`src/rtl/mio_arb_pkg.sv`:
```
// Shared definitions for the two-master memory/IO bus arbiter:
// FSM state encoding, one-hot grant encodings and master indices.
package mio_arb_pkg;

  // Arbiter FSM states; the encoding is visible on state_out.
  typedef enum logic [1:0] {
    ST_IDLE     = 2'b00,
    ST_BUSY_CPU = 2'b01,
    ST_BUSY_DMA = 2'b10,
    ST_DONE     = 2'b11
  } state_t;

  // One-hot bus owner encodings driven on grant.
  localparam logic [1:0] GNT_NONE = 2'b00;
  localparam logic [1:0] GNT_CPU  = 2'b01;
  localparam logic [1:0] GNT_DMA  = 2'b10;

  // Master indices, used by the last-served pointer.
  localparam logic MST_CPU = 1'b0;
  localparam logic MST_DMA = 1'b1;

  // True for either BUSY state (slave access in progress).
  function automatic logic is_busy(input state_t s);
    return (s == ST_BUSY_CPU) || (s == ST_BUSY_DMA);
  endfunction

endpackage

```
`src/rtl/mio_timeout_cnt.sv`:
```
// Cycle counter bounding how long the arbiter waits for a slave ack.
// expired is high during the TIMEOUT-th enabled cycle after a clear,
// so the caller can leave BUSY at the end of exactly that cycle.
module mio_timeout_cnt #(
  parameter int TIMEOUT = 15
) (
  input  logic clk,
  input  logic reset,
  input  logic clear,
  input  logic enable,
  output logic expired
);

  logic [7:0] count;

  assign expired = (count == 8'(TIMEOUT - 1));

  // Count enabled cycles; hold once expired so the value never wraps.
  always_ff @(posedge clk) begin
    if (reset || clear) begin
      count <= 8'd0;
    end else if (enable && !expired) begin
      count <= count + 8'd1;
    end
  end

endmodule

```
`src/rtl/mio_bus_arbiter.sv`:
```
// Two-master (CPU, DMA) arbiter for the shared memory/IO bus.
// The winning request is latched into the mem_* registers, the slave is
// strobed until mem_ack or timeout, then the owner gets registered read
// data and a one-cycle ready pulse.
// Optional feature: define ARB_ROUND_ROBIN_EN for round-robin tie breaking;
// otherwise the CPU always wins simultaneous requests.
//
// Handshake: a master raises <m>_req with we/addr/wdata valid and holds all
// of them until <m>_ready pulses for one cycle; ready is the only
// completion indication and read data is valid on <m>_rdata from that
// cycle on. Toward the slave, mem_en is held with stable we/addr/wdata
// until mem_ack (which may come in the first mem_en cycle) or timeout.
module mio_bus_arbiter
  import mio_arb_pkg::*;
#(
  parameter int ADDR_W  = 32,
  parameter int DATA_W  = 32,
  parameter int TIMEOUT = 15
) (
  input  logic              clk,
  input  logic              reset,
  input  logic              cpu_req,
  input  logic              cpu_we,
  input  logic [ADDR_W-1:0] cpu_addr,
  input  logic [DATA_W-1:0] cpu_wdata,
  output logic [DATA_W-1:0] cpu_rdata,
  output logic              cpu_ready,
  input  logic              dma_req,
  input  logic              dma_we,
  input  logic [ADDR_W-1:0] dma_addr,
  input  logic [DATA_W-1:0] dma_wdata,
  output logic [DATA_W-1:0] dma_rdata,
  output logic              dma_ready,
  output logic              mem_en,
  output logic              mem_we,
  output logic [ADDR_W-1:0] mem_addr,
  output logic [DATA_W-1:0] mem_wdata,
  input  logic [DATA_W-1:0] mem_rdata,
  input  logic              mem_ack,
  output logic [1:0]        grant,
  output logic              bus_err,
  output logic [1:0]        state_out
);

  state_t state;
  state_t state_next;
  logic   any_req;
  logic   pick_dma;
  logic   busy;
  logic   expired;

  assign any_req = cpu_req || dma_req;
  assign busy    = is_busy(state);

`ifdef ARB_ROUND_ROBIN_EN
  logic last_served;

  // Tie goes to the master not served last; a lone requester always wins.
  assign pick_dma = dma_req && (!cpu_req || (last_served == MST_CPU));

  // Remember which master entered BUSY most recently.
  always_ff @(posedge clk) begin
    if (reset) begin
      last_served <= MST_DMA;
    end else if (state == ST_IDLE && any_req) begin
      last_served <= pick_dma ? MST_DMA : MST_CPU;
    end
  end
`else
  // Fixed priority: the DMA only wins when the CPU is not requesting.
  assign pick_dma = dma_req && !cpu_req;
`endif

  // Bounds the BUSY period; cleared while idle so each access starts at 0.
  mio_timeout_cnt #(
    .TIMEOUT (TIMEOUT)
  ) u_timeout (
    .clk     (clk),
    .reset   (reset),
    .clear   (state == ST_IDLE),
    .enable  (busy),
    .expired (expired)
  );

  // FSM state register.
  always_ff @(posedge clk) begin
    if (reset) begin
      state <= ST_IDLE;
    end else begin
      state <= state_next;
    end
  end

  // Next-state logic; an ack in the expiring cycle still ends in DONE.
  always_comb begin
    state_next = state;
    case (state)
      ST_IDLE: begin
        if (any_req) begin
          state_next = pick_dma ? ST_BUSY_DMA : ST_BUSY_CPU;
        end
      end
      ST_BUSY_CPU, ST_BUSY_DMA: begin
        if (mem_ack || expired) begin
          state_next = ST_DONE;
        end
      end
      ST_DONE: begin
        state_next = ST_IDLE;
      end
      default: begin
        state_next = ST_IDLE;
      end
    endcase
  end

  // Request latch, owner tracking, read-data capture and sticky error.
  always_ff @(posedge clk) begin
    if (reset) begin
      mem_we    <= 1'b0;
      mem_addr  <= '0;
      mem_wdata <= '0;
      cpu_rdata <= '0;
      dma_rdata <= '0;
      grant     <= GNT_NONE;
      bus_err   <= 1'b0;
    end else begin
      case (state)
        ST_IDLE: begin
          if (any_req) begin
            mem_we    <= pick_dma ? dma_we    : cpu_we;
            mem_addr  <= pick_dma ? dma_addr  : cpu_addr;
            mem_wdata <= pick_dma ? dma_wdata : cpu_wdata;
            grant     <= pick_dma ? GNT_DMA   : GNT_CPU;
          end
        end
        ST_BUSY_CPU: begin
          if (mem_ack) begin
            if (!mem_we) begin
              cpu_rdata <= mem_rdata;
            end
          end else if (expired) begin
            bus_err   <= 1'b1;
            cpu_rdata <= '0;
          end
        end
        ST_BUSY_DMA: begin
          if (mem_ack) begin
            if (!mem_we) begin
              dma_rdata <= mem_rdata;
            end
          end else if (expired) begin
            bus_err   <= 1'b1;
            dma_rdata <= '0;
          end
        end
        ST_DONE: begin
          grant <= GNT_NONE;
        end
        default: begin
          grant <= GNT_NONE;
        end
      endcase
    end
  end

  // Outputs decoded from state and registers only.
  assign mem_en    = busy;
  assign cpu_ready = (state == ST_DONE) && (grant == GNT_CPU);
  assign dma_ready = (state == ST_DONE) && (grant == GNT_DMA);
  assign state_out = state;

endmodule

```
`config.mk`:
```
export PLATFORM = asap7
export DESIGN_NAME = mio_bus_arbiter
export DESIGN_NICKNAME = d
export VERILOG_FILES = /design/src/rtl/mio_arb_pkg.sv /design/src/rtl/mio_timeout_cnt.sv /design/src/rtl/mio_bus_arbiter.sv
export SDC_FILE = /design/constraint.sdc
export NUM_CORES = 1
export LEC_CHECK = 0
export BUFFER_PORTS_ARGS = -buffer_cell BUFx2_ASAP7_75t_R
export CAP_MARGIN = 0
export CORE_MARGIN = 2
export CORE_UTILIZATION = 55
export CORNER = WC
export CTS_BUF_LIST = BUFx8_ASAP7_75t_R
export CTS_CLUSTER_SIZE = 24
export DETAILED_ROUTE_END_ITERATION = 10
export GPL_TIMING_DRIVEN = 0
export MAX_ROUTING_LAYER = M5
export PLACE_DENSITY = 0.87
export SLEW_MARGIN = 30
export SYNTH_ARGS = -nofsm -noshare
export SYNTH_HDL_FRONTEND = slang
export SYNTH_SLANG_ARGS = --single-unit
```
`constraint.sdc`:
```
# times in ps, capacitances in fF
create_clock -name clk -period 750 [get_ports clk]
set_clock_uncertainty 5 [all_clocks]
set_input_delay 150 -clock clk [delete_from_list [all_inputs] [get_ports clk]]
set_output_delay 150 -clock clk [all_outputs]
set_load 2 [all_outputs]
```
Word level (Yosys, flattened, before mapping)
Index checks and enable logic that the tools add are counted.
{"block": "word_totals", "reg_bits": 142, "latchBits": 0, "mem_bits_rw": 0, "rom_bits": 0, "output_inout_bits": 137, "elab_cells": 51, "n_memories": 0}
{"block": "op_classes", "n_addsub": 1, "mul": 0, "div_mod_pow": 0, "magnitude_cmp": 0, "eq_ne": 9, "n_shift": 0, "muxes": 11, "bitwise": 1, "reduce_logical": 20}
{"operator": "$mux W32", "n": 5}
{"operator": "$reduce_and A3 Y1", "n": 3}
{"operator": "$add A8 B1 Y8 const B", "n": 1}
{"operator": "$eq A8 B4 Y1 const B", "n": 1}
{"operator": "$eq A2 B2 Y1 const B", "n": 3}
{"operator": "$mux W2", "n": 3}
{"operator": "$pmux W2 S3", "n": 1}
{"operator": "$reduce_and A2 Y1", "n": 3}
{"operator": "$eq A2 B1 Y1 const B", "n": 2}
{"operator": "$logic_and A1 B1 Y1", "n": 4}
{"operator": "$logic_or A1 B1 Y1", "n": 4}
{"operator": "$ne A2 B2 Y1 const B", "n": 2}
{"operator": "$pmux W2 S2", "n": 1}
{"operator": "$reduce_bool A2 Y1", "n": 2}
{"operator": "$logic_not A1 Y1", "n": 2}
{"operator": "$logic_not A2 Y1", "n": 1}
{"operator": "$ne A2 B1 Y1 const B", "n": 1}
{"operator": "$reduce_or A2 Y1", "n": 1}
{"operator": "$mux W1", "n": 1}
{"operator": "$not A1 Y1", "n": 1}

Logic depth before layout (Yosys ltp)
Gate-level depths: netlist of the first run.
{"block": "logic_depth", "word_depth": 5, "ltp_mapped": 8, "ltp_nobuf": 4}

Cells and area by module
From an unflattened synthesis of the first run, not the netlist that was laid out.
{"block": "hier_totals", "hier_cells": 973, "hier_area_um2": 109.729}
{"mod": "mio_bus_arbiter", "n_inst": 1, "cells_each": 932, "area_per_inst_um2": 104.305, "seq_area_each_um2": 39.074}
{"mod": "mio_timeout_cnt", "n_inst": 1, "cells_each": 41, "area_per_inst_um2": 5.424, "seq_area_each_um2": 2.333}

Least setup slack after synthesis of the first run
No wires, ideal clock.
{"block": "synth_timing", "path_type": "input-to-reg", "from": "input port cpu_req", "to": "register mem_addr[22]", "t_arrival_ps": 385.9, "slack_ps": 331.8, "stages": 7, "path_buffers": 3, "cell_sequence": "INVx2 > BUFx2 > BUFx2 > AND3x1 > AO21x1 > OA211x2 > BUFx3"}
{"block": "synth_via", "elab_chain_len": 3, "word_cells_on_any_way": 5, "cone_classes": "mux: 1; reduce/logical: 4"}
{"item": "start, declared", "line_no": "mio_bus_arbiter.sv:22", "source": "input logic cpu_req,"}
{"item": "$logic_not A1 Y1", "line_no": "mio_bus_arbiter.sv:71", "source": "assign pick_dma = dma_req && !cpu_req;"}
{"item": "$logic_and A1 B1 Y1", "line_no": "mio_bus_arbiter.sv:71"}
{"item": "$mux W32", "line_no": "mio_bus_arbiter.sv:132", "source": "mem_addr <= pick_dma ? dma_addr : cpu_addr;"}
{"item": "end signal, assigned", "line_no": "mio_bus_arbiter.sv:132"}
{"item": "end, declared", "line_no": "mio_bus_arbiter.sv:36", "source": "output logic [ADDR_W-1:0] mem_addr,"}
Parallel ways exist; a longest one is shown, timed or not.
A chain may end at the register's enable or synchronous reset.

Worst setup path after layout of the first run
{"block": "layout_timing", "from": "register state[1] (netlist: state_out[1])", "to": "output port mem_en"}
{"block": "layout_via", "elab_chain_len": 2, "word_cells_on_any_way": 3, "cone_classes": "eq/ne: 2; reduce/logical: 1"}
{"item": "start, declared", "line_no": "mio_bus_arbiter.sv:45", "source": "state_t state;"}
{"item": "start signal, assigned", "line_no": "mio_bus_arbiter.sv:90", "source": "state <= state_next;"}
{"item": "$eq A2 B1 Y1 or $eq A2 B2 Y1 (tied branches)", "line_no": "mio_arb_pkg.sv:24", "source": "return (s == ST_BUSY_CPU) || (s == ST_BUSY_DMA);"}
{"item": "$logic_or A1 B1 Y1 (*)", "line_no": "mio_arb_pkg.sv:24"}
{"item": "end, declared", "line_no": "mio_bus_arbiter.sv:34", "source": "output logic mem_en,"}
Every way passes the cells marked *; elsewhere a longest branch is shown, timed or not.

==> impl_results.md, run 1 <==
* Status: finished clean
* Vias in the first global route at 8866
* DIE AREA at 331 um2
* Max cap viols at 0
* Yosys cell types at 30
* Internal at 0.000366 W
* Area Growth Syn to Fin at 26.5%
* Final GP Congestion at 0.668
* Die span in y at 18.2 um
* Area after DPL at 136 um2
* Core area at 194 um2
* Avg Inst Size Synth at 0.118 um2
* WHS at 74.5 ps
* CTS tree: built
* Synthesis-stage register bit count at 142
* Grt ovf at 0
* Synth Warn # at 1
* HPWL after DPL at 2550 um
* Cells after Synth at 937
* Tcrit/Tclk final at 67.2%
* CTS Sinks at 142
* Die W at 18.2 um
* First-pass GRT wire length at 4640 um
* Worst-Margin Slew at 88.5 ps
* Count leader, synth: DFFHQNx1
* Ports at 304
* Top-area cell type share of the netlist area at 37.4%
* Startpoint types: flop
* Main synth FF type: DFFHQNx1
* Clk Latency, worst-skew pair at 92 ps
* Final #Nets at 1426
* Post-route antenna net violation count at 0
* Area of the mapped netlist at 111 um2
* Final number of setup-violating endpoints at 0
* Leakage Power at 1850 nW
* Via count at 9504
* Gr usage total at 14.6%
* Most common library cells after synthesis: 142 x DFFHQNx1, 134 x INVx1, 99 x BUFx2
* Post-Layout Cell Count at 1374
* Drt drc at 0
* Critical Path RT at 595 ps
* Setup repair bufs after CTS at 0
* Drt initial violations at 209
* F_max at 1980 MHz
* Worst Setup Path Type: reg -> out
* CTS Buf Count at 17
* Slew Limit Fails at 0
* Setup TNS at 0 ps
* Post-layout min period at 504 ps
* Sw Pwr at 0.000163 W
* First drt pass iteration count at 4
* Final instance area at 140 um2
* Switching share of power at 30.8%
* Sequential power share at 41.8%
* Rel. slew slack at 72.4%
* Fillers at 1097
* Hold-fix buffers, CTS at 0
* Power per cell area at 3790 nW/um2
* Largest area contributor in the netlist: DFFHQNx1
* Syn nets at 1104
* Share of post-route cells with drive strength above 1 at 49.8%
* Top post-synthesis cells by area: DFFHQNx1 37%, OA211x2 7.4%, AO32x1 6.7%
* Layout Utilization at 72.1%
* H-tree levels at 4
* Clk pin slew, worst setup/hold paths at 24 ps
* Placed cell count at 1342
* Register area share after synthesis at 37.4%
* Combinational power share at 31.8%
* Routed WL at 3150 um
* RSZ-0062 raised after global routing: false
* Crit Path Max Fanout at 10
* Hold Crit Class: reg -> reg
* CTS Buffer Depth at 2
* # resized after CTS at 0
* Initial Utilization at 57.0%
* CP endpoint kind: output port
* Wire per inst at 2.29 um
* Vias/cell at 6.92
* Clk pwr share at 26.4%
* Row count at 51
* Post-synth ARST share at 0%
* CP arrival at 349 ps
* Root Driver: BUFx8
* Final Hold Viols at 0
* ANT cells at 0
* PortBufs at 303
* Largest net degree at the start of global routing at 17
* Worst VDD drop at 0.00134 V
## power by group through the flow
stage	logic [W]	clock network (W)	registers, W
after global placement	0.000168	0	0.000227
final	0.000169	0.000140	0.000222
after global routing	0.000177	0.000147	0.000223
after floorplan	0.000120	0	0.000226
after detailed placement	0.000169	0	0.000227
after CTS	0.000170	0.000141	0.000222
## final timing paths
path / end / depth (start not counted) / start / slack (ps)
max reg2reg: u_timeout.count[7] / 5 / state_out[1] / 363
min reg2reg: bus_err / 1 / bus_err / 74
min: bus_err / 1 / bus_err / 74
max: mem_en / 4 / state_out[1] / 246
## cell families after synthesis
kind of cell,share of synthesized area [%]
AND/OR/NAND/NOR,18.9
AO/OA/AOI/OAI,26.6
XOR/XNOR,0.290
flip-flops,37.4
buffers and inverters,16.8
## area by class of cell
cell class              count  area [um2]  share of cell area, %
multi-input cells         511        50.7                   36.2
clock buffers              18        3.15                   2.25
flip-flops and latches    142        41.4                   29.6
well taps                 102        2.97                   2.12
repair buffers            303        22.1                   15.8
clock inverters            14        1.14                  0.812
plain buffers             146        12.5                   8.93
inverters                 138        6.09                   4.35
## critical path, cell delays in order (launching register included)
cell and delay, ps:
DFFHQNx1 89, BUFx6f 41, XNOR2x2 74, INVx2 18, BUFx2 34
## per-layer routing
layer / routed length (um) / vias up / GRT usage, % / share of wire, %
M1: - / 3750 / - / -
M2: 1090 / 4807 / 23.1 / 35
M3: 1320 / 785 / 20.2 / 42
M4: 548 / 162 / 7.96 / 17
M5: 181 / 0 / 4.11 / 5.8
M6: 0 / 0 / - / 0
M7: 0 / - / - / 0
## layout by cell type (no fill, tap or decap), types with 2 or more instances in the layout
master | synthesis | final
INVx6 | 0 | 2
INVx4 | 0 | 4
AO21x1 | 69 | 69
NOR2x1 | 67 | 67
OA21x2 | 64 | 64
BUFx3 | 35 | 35
OR4x1 | 2 | 2
AND3x1 | 76 | 76
AND2x2 | 3 | 3
DFFHQNx1 | 142 | 142
OA211x2 | 70 | 70
OAI21x1 | 3 | 3
NAND2x1 | 75 | 75
OR2x2 | 2 | 2
BUFx8 | 0 | 18
BUFx6f | 8 | 8
INVx1 | 134 | 134
INVx2 | 4 | 8
BUFx12f | 4 | 4
BUFx2 | 99 | 402
AO211x2 | 2 | 2
INVx3 | 0 | 3
OR3x1 | 4 | 4
AO32x1 | 64 | 64
## through the flow
stage / worst slack (ps) / power [W]
final: 246 / 0.000531
after global routing: 232 / 0.000546
after CTS: 243 / 0.000532
after detailed placement: 255 / 0.000396
after global placement: 259 / 0.000395
after floorplan: 332 / 0.000346
## flip-flops by register name, summed over array words and instances, names as in the netlist
register	count
cpu_rdata	32
grant	2
u_timeout.count	8
mem_wdata	32
bus_err	1
dma_rdata	32
mem_we	1
mem_addr	32
state_out	2
Power figures use the tool's default switching activity.
==> run 2, diff against run 1 <==
--- a/config.mk
+++ b/config.mk
@@ -8,14 +8,14 @@
 export BUFFER_PORTS_ARGS = -buffer_cell BUFx2_ASAP7_75t_R
 export CAP_MARGIN = 0
 export CORE_MARGIN = 2
-export CORE_UTILIZATION = 55
+export CORE_UTILIZATION = 48
 export CORNER = WC
 export CTS_BUF_LIST = BUFx8_ASAP7_75t_R
 export CTS_CLUSTER_SIZE = 24
 export DETAILED_ROUTE_END_ITERATION = 10
 export GPL_TIMING_DRIVEN = 0
 export MAX_ROUTING_LAYER = M5
-export PLACE_DENSITY = 0.87
+export PLACE_DENSITY = 0.8
 export SLEW_MARGIN = 30
 export SYNTH_ARGS = -nofsm -noshare
 export SYNTH_HDL_FRONTEND = slang
==> constraint.sdc (replaced) <==
# times in ps, capacitances in fF
create_clock -name clk -period 420 [get_ports clk]
set_clock_uncertainty 5 [all_clocks]
set_input_delay 84 -clock clk [delete_from_list [all_inputs] [get_ports clk]]
set_output_delay 84 -clock clk [all_outputs]
set_load 2 [all_outputs]
==> run 2 against run 1 <==
- sequential power up 78%
- global-route usage is 1.5 points lower
- clock power increased by 79%
- setup slack got worse by 230 ps
- count of clock-buffer cells in the layout stayed put
- critical path depth is 3 higher
- design area increased by 0.49%
- flip-flop and latch count stayed put
- register-to-register slack got worse by 350 ps
- power rose by 79%
- wire length rose by 1.0%
==> impl_results.md, run 2 (synthesized netlist as in run 1, its figures left out) <==
* Layout Utilization at 62.7%
* Leakage Power at 1850 nW
* First-pass GRT wire length at 4710 um
* Final GP Congestion at 0.664
* Gr usage total at 13.1%
* Routed WL at 3180 um
* Max cap viols at 0
* Clk pin slew, worst setup/hold paths at 24 ps
* F_max at 2460 MHz
* Ports at 304
* Share of post-route cells with drive strength above 1 at 50.0%
* H-tree levels at 4
* DIE AREA at 368 um2
* Crit Path Max Fanout at 10
* CTS Buffer Depth at 2
* Fillers at 1260
* Die span in y at 19.2 um
* Slowest stage delay, CP at 87 ps
* Post-route antenna net violation count at 0
* Vias in the first global route at 8807
* Critical Path RT at 484 ps
* Final #Nets at 1431
* CTS Buf Count at 17
* Via count at 9285
* Slowest cell on crit path: DFFHQNx1
* WHS at 14.5 ps
* Worst VDD drop at 0.00258 V
* CP dominant cell by count: BUFx2
* Cell family with most CP delay: buffers and inverters
* Reg area at 41.4 um2
* Drt initial violations at 202
* Grt ovf at 0
* ANT cells at 0
* Worst R2R Setup Slack at 14 ps
* Power per cell area at 6740 nW/um2
* Worst Setup Path Type: reg -> reg
* Tcrit/Tclk final at 96.8%
* Commonest non-fill, non-tap cell in the layout: BUFx2
* Post-Layout Cell Count at 1387
* RSZ-0062 raised after global routing: false
* Root Driver: BUFx8
* Worst-Margin Slew at 91.3 ps
* Clk Latency, worst-skew pair at 89 ps
* CTS tree: built
* WP buf/inv at 4
* HPWL after DPL at 2570 um
* Footprint of the multi-input gates at 50.7 um2
* Vias/cell at 6.69
* Row count at 55
* Area Growth Syn to Fin at 27.1%
* Hold Crit Class: in -> reg
* Slew Limit Fails at 0
* Largest net degree at the start of global routing at 17
* Status: finished clean
* Die W at 19.2 um
* Startpoint types: flop
* Rel. slew slack at 71.5%
* Final Hold Viols at 0
* CTS Sinks at 142
* Final number of setup-violating endpoints at 0
* Drt drc at 0
* Initial Utilization at 49.3%
* Most frequent cells in the layout: 406 x BUFx2, 142 x DFFHQNx1, 135 x INVx1
* Post-layout min period at 406 ps
* CP arrival at 470 ps
* First drt pass iteration count at 4
* CP endpoint kind: flop
* Crit-path cells: BUFx6f -> BUFx2 -> INVx2 -> AND3x1 -> BUFx2 -> AO32x1 -> OA21x2
* Placed cell count at 1350
* Hold-fix buffers, CTS at 0
* Wire per inst at 2.29 um
* PortBufs at 303
* Core area at 225 um2
==> run 2: timing repair <==
item	CTS	global route
pin swaps	1	0
setup buffers	2	3
resized for setup	1	1
setup endpoints to repair	3	4
==> run 2: per-stage QoR <==
step / TNS [ps] / total power (W) / setup slack [ps] / instance area (um2)
after floorplan: 0 / 0.000617 / 45.4 / 111
after global placement: -162 / 0.000705 / -12.0 / 136
after detailed placement: -226 / 0.000707 / -14.9 / 136
after CTS: 0 / 0.000951 / 1.47 / 140
after global routing: 0 / 0.000978 / 0.581 / 141
final: 0 / 0.000948 / 13.6 / 141
==> run 2: final timing paths <==
path / from / endpoint / cells after the start
max: state_out[1] / dma_rdata[12] / 7
min: reset / bus_err / 2
max reg2reg: state_out[1] / dma_rdata[12] / 7
min reg2reg: bus_err / bus_err / 1
==> run 2: area by class of cell <==
class                           count  area share, %
Clock buffer                       18           2.24
Clock inverter                     14          0.819
Tap cell                          110           2.28
Buffer                            146           8.88
Multi-Input combinational cell    511           36.0
Timing Repair Buffer              308           16.0
Inverter                          138           4.33
Sequential cell                   142           29.4
==> run 2: where the power goes <==
part / internal [W] / leakage, nW / switching (W)
clock network: 0.000125 / 77.4 / 0.000125
registers: 0.000371 / 383 / 0.0000234
logic: 0.000158 / 1390 / 0.000142
total: 0.000655 / 1850 / 0.000291
==> run 2: routing by layer <==
metal	track usage [%]	vias to the layer above	wire length, um
M7	-	-	0
M5	3.19	0	157
M6	-	0	0
M2	21.5	4678	1140
M3	17.9	722	1310
M1	-	3760	-
M4	7.29	125	568
==> run 2: worst register-to-register path: cells and delay by family (launching register included) <==
family          cells  stage delay [ps]
compound gates      2               78
buf+inv             4              157
flops               1               87
simple gates        1               59
==> run 3, diff against run 2 <==
--- a/config.mk
+++ b/config.mk
@@ -7,7 +7,7 @@
 export LEC_CHECK = 0
 export BUFFER_PORTS_ARGS = -buffer_cell BUFx2_ASAP7_75t_R
 export CAP_MARGIN = 0
-export CORE_MARGIN = 2
+export CORE_MARGIN = 1
 export CORE_UTILIZATION = 48
 export CORNER = WC
 export CTS_BUF_LIST = BUFx8_ASAP7_75t_R
==> run 3 against run 2 <==
- maximum frequency is 0.66% higher
- setup slack improved by 2.7 ps
- critical path depth down 3
- worst hold slack worse by 3.4 ps
- cell count is essentially flat
- global-route usage increased by 1.9 points
- flip-flop and latch count unchanged
- via count grew 0.51%
- die area down 20%
- critical path type is now reg -> out
- non-clock buffer count is 1 higher
==> impl_results.md, run 3 (synthesized netlist as in run 1, its figures left out) <==
* Via count at 9332
* Hold Crit Class: in -> reg
* CP arrival at 315 ps
* Vias in the first global route at 8967
* Fillers at 1239
* Worst-Margin Slew at 91.0 ps
* Status: finished clean
* First drt pass iteration count at 4
* Area Growth Syn to Fin at 27.6%
* Slew Limit Fails at 0
* Final Hold Viols at 0
* Area after DPL at 136 um2
* Wl on M2 at 1060 um
* Grt ovf at 0
* M3 WL at 1260 um
* DIE AREA at 295 um2
* CP endpoint kind: output port
* Setup TNS at 0 ps
* Wire per inst at 2.07 um
* Row count at 55
* Hold Crit Depth at 2
* Gr usage total at 15.0%
* Worst R2R Setup Slack at 17 ps
* CTS Buf Count at 17
* Hold Path Sink: bus_err
* Critical Path RT at 331 ps
* Commonest non-fill, non-tap cell in the layout: BUFx2
* Leakage Power at 1860 nW
* Tcrit/Tclk final at 96.1%
* Worst Setup Path Type: reg -> out
* Die W at 17.2 um
* F_max at 2480 MHz
* Worst VDD drop at 0.00214 V
* Power, Total at 0.000958 W
* Clk pin slew, worst setup/hold paths at 26 ps
* Critical R2R Capture: u_timeout.count[7]
* Final GP Congestion at 0.648
* Placed cell count at 1350
* Largest net degree at the start of global routing at 17
* WL M4 at 431 um
* Initial Utilization at 49.3%
* Final instance area at 141 um2
* Core area at 225 um2
* CTS Sinks at 142
* Power per cell area at 6780 nW/um2
* CTS tree: built
* Root Driver: BUFx8
* Final #Nets at 1432
* Vias/cell at 6.72
* Max cap viols at 0
* Clk Latency, worst-skew pair at 90 ps
* Crit Path Max Fanout at 9
* Hold Crit Start: reset
* PortBufs at 303
* Startpoint types: flop
* Drt initial violations at 237
* Most frequent cells in the layout: 407 x BUFx2, 142 x DFFHQNx1, 134 x INVx1
* H-tree levels at 4
* First-pass GRT wire length at 4430 um
* Final number of setup-violating endpoints at 0
* FF-to-FF Start: state_out[0]
* Post-route antenna net violation count at 0
* Die span in y at 17.2 um
* Worst R2R Path Depth at 6
* CTS Buffer Depth at 2
* Routed WL at 2870 um
* Post-layout min period at 404 ps
* Hold-fix buffers, CTS at 0
* Rel. slew slack at 71.6%
* HPWL after DPL at 2270 um
* Share of post-route cells with drive strength above 1 at 50.1%
* ANT cells at 0
* Drt drc at 0
* Ports at 304
* Layout Utilization at 62.9%
* Post-Layout Cell Count at 1388
[run 3: layout make-up]
type                       count  area, um2  area share, %
tap                          110       3.21           2.27
sequential                   142       41.4           29.3
timing repair buffer         309       22.5           16.0
clock buffer                  18       3.15           2.23
multi-input combinational    511       50.7           35.9
buffer                       146       12.5           8.85
clock inverter                14       1.56           1.11
inverter                     138       6.09           4.32
[run 3: how the worst max path moves through the flow]
stage / from / to / slack, ps
detailed placement: cpu_req / mem_addr[22] / -13
global route: state_out[0] / cpu_ready / -0.04
floorplan: state_out[1] / u_timeout.count[7] / 45
CTS: state_out[1] / cpu_ready / 2
finish: state_out[0] / cpu_ready / 16
global placement: cpu_req / mem_addr[21] / -11
[run 3: worst max-delay path, stage by stage, from the launching register on]
cell and delay [ps]:
DFFHQNx1 81, BUFx6f 39, NOR2x2 24, AND3x1 43, BUFx2 35
[run 3: through the flow]
| step | hold WS, ps | worst slack [ps] |
|---|---|---|
| 6_report | 11.0 | 16.3 |
| 5_1_grt | 7.21 | -0.0429 |
| 4_1_cts | 9.75 | 1.66 |
| 3_5_place_dp | 74.5 | -13.5 |
| 3_3_place_gp | 73.7 | -11.0 |
| 2_1_floorplan | 70.1 | 45.4 |
[run 3: layer usage]
| layer | GRT usage, % | vias up | part of all wire (%) |
|---|---|---|---|
| M6 | - | 0 | 0 |
| M4 | 6.66 | 145 | 15 |
| M1 | - | 3762 | - |
| M7 | - | - | 0 |
| M3 | 21.6 | 725 | 44 |
| M5 | 3.42 | 0 | 4.0 |
| M2 | 25.3 | 4700 | 37 |
[run 3: repair_timing]
item | 4_1_cts | 5_1_grt
pin swaps | 1 | 0
gates cloned | 0 | 0
gates resized for setup | 1 | 0
setup buffers | 2 | 4
setup endpoints to repair | 3 | 4
[run 3: report_power, final]
| group | leakage (nW) | switching (W) | total [W] | internal [W] |
|---|---|---|---|---|
| Combinational | 1390 | 0.000141 | 0.000301 | 0.000159 |
| Sequential | 383 | 0.0000237 | 0.000395 | 0.000371 |
| Clock | 82.2 | 0.000133 | 0.000262 | 0.000129 |
| Total | 1860 | 0.000298 | 0.000958 | 0.000658 |
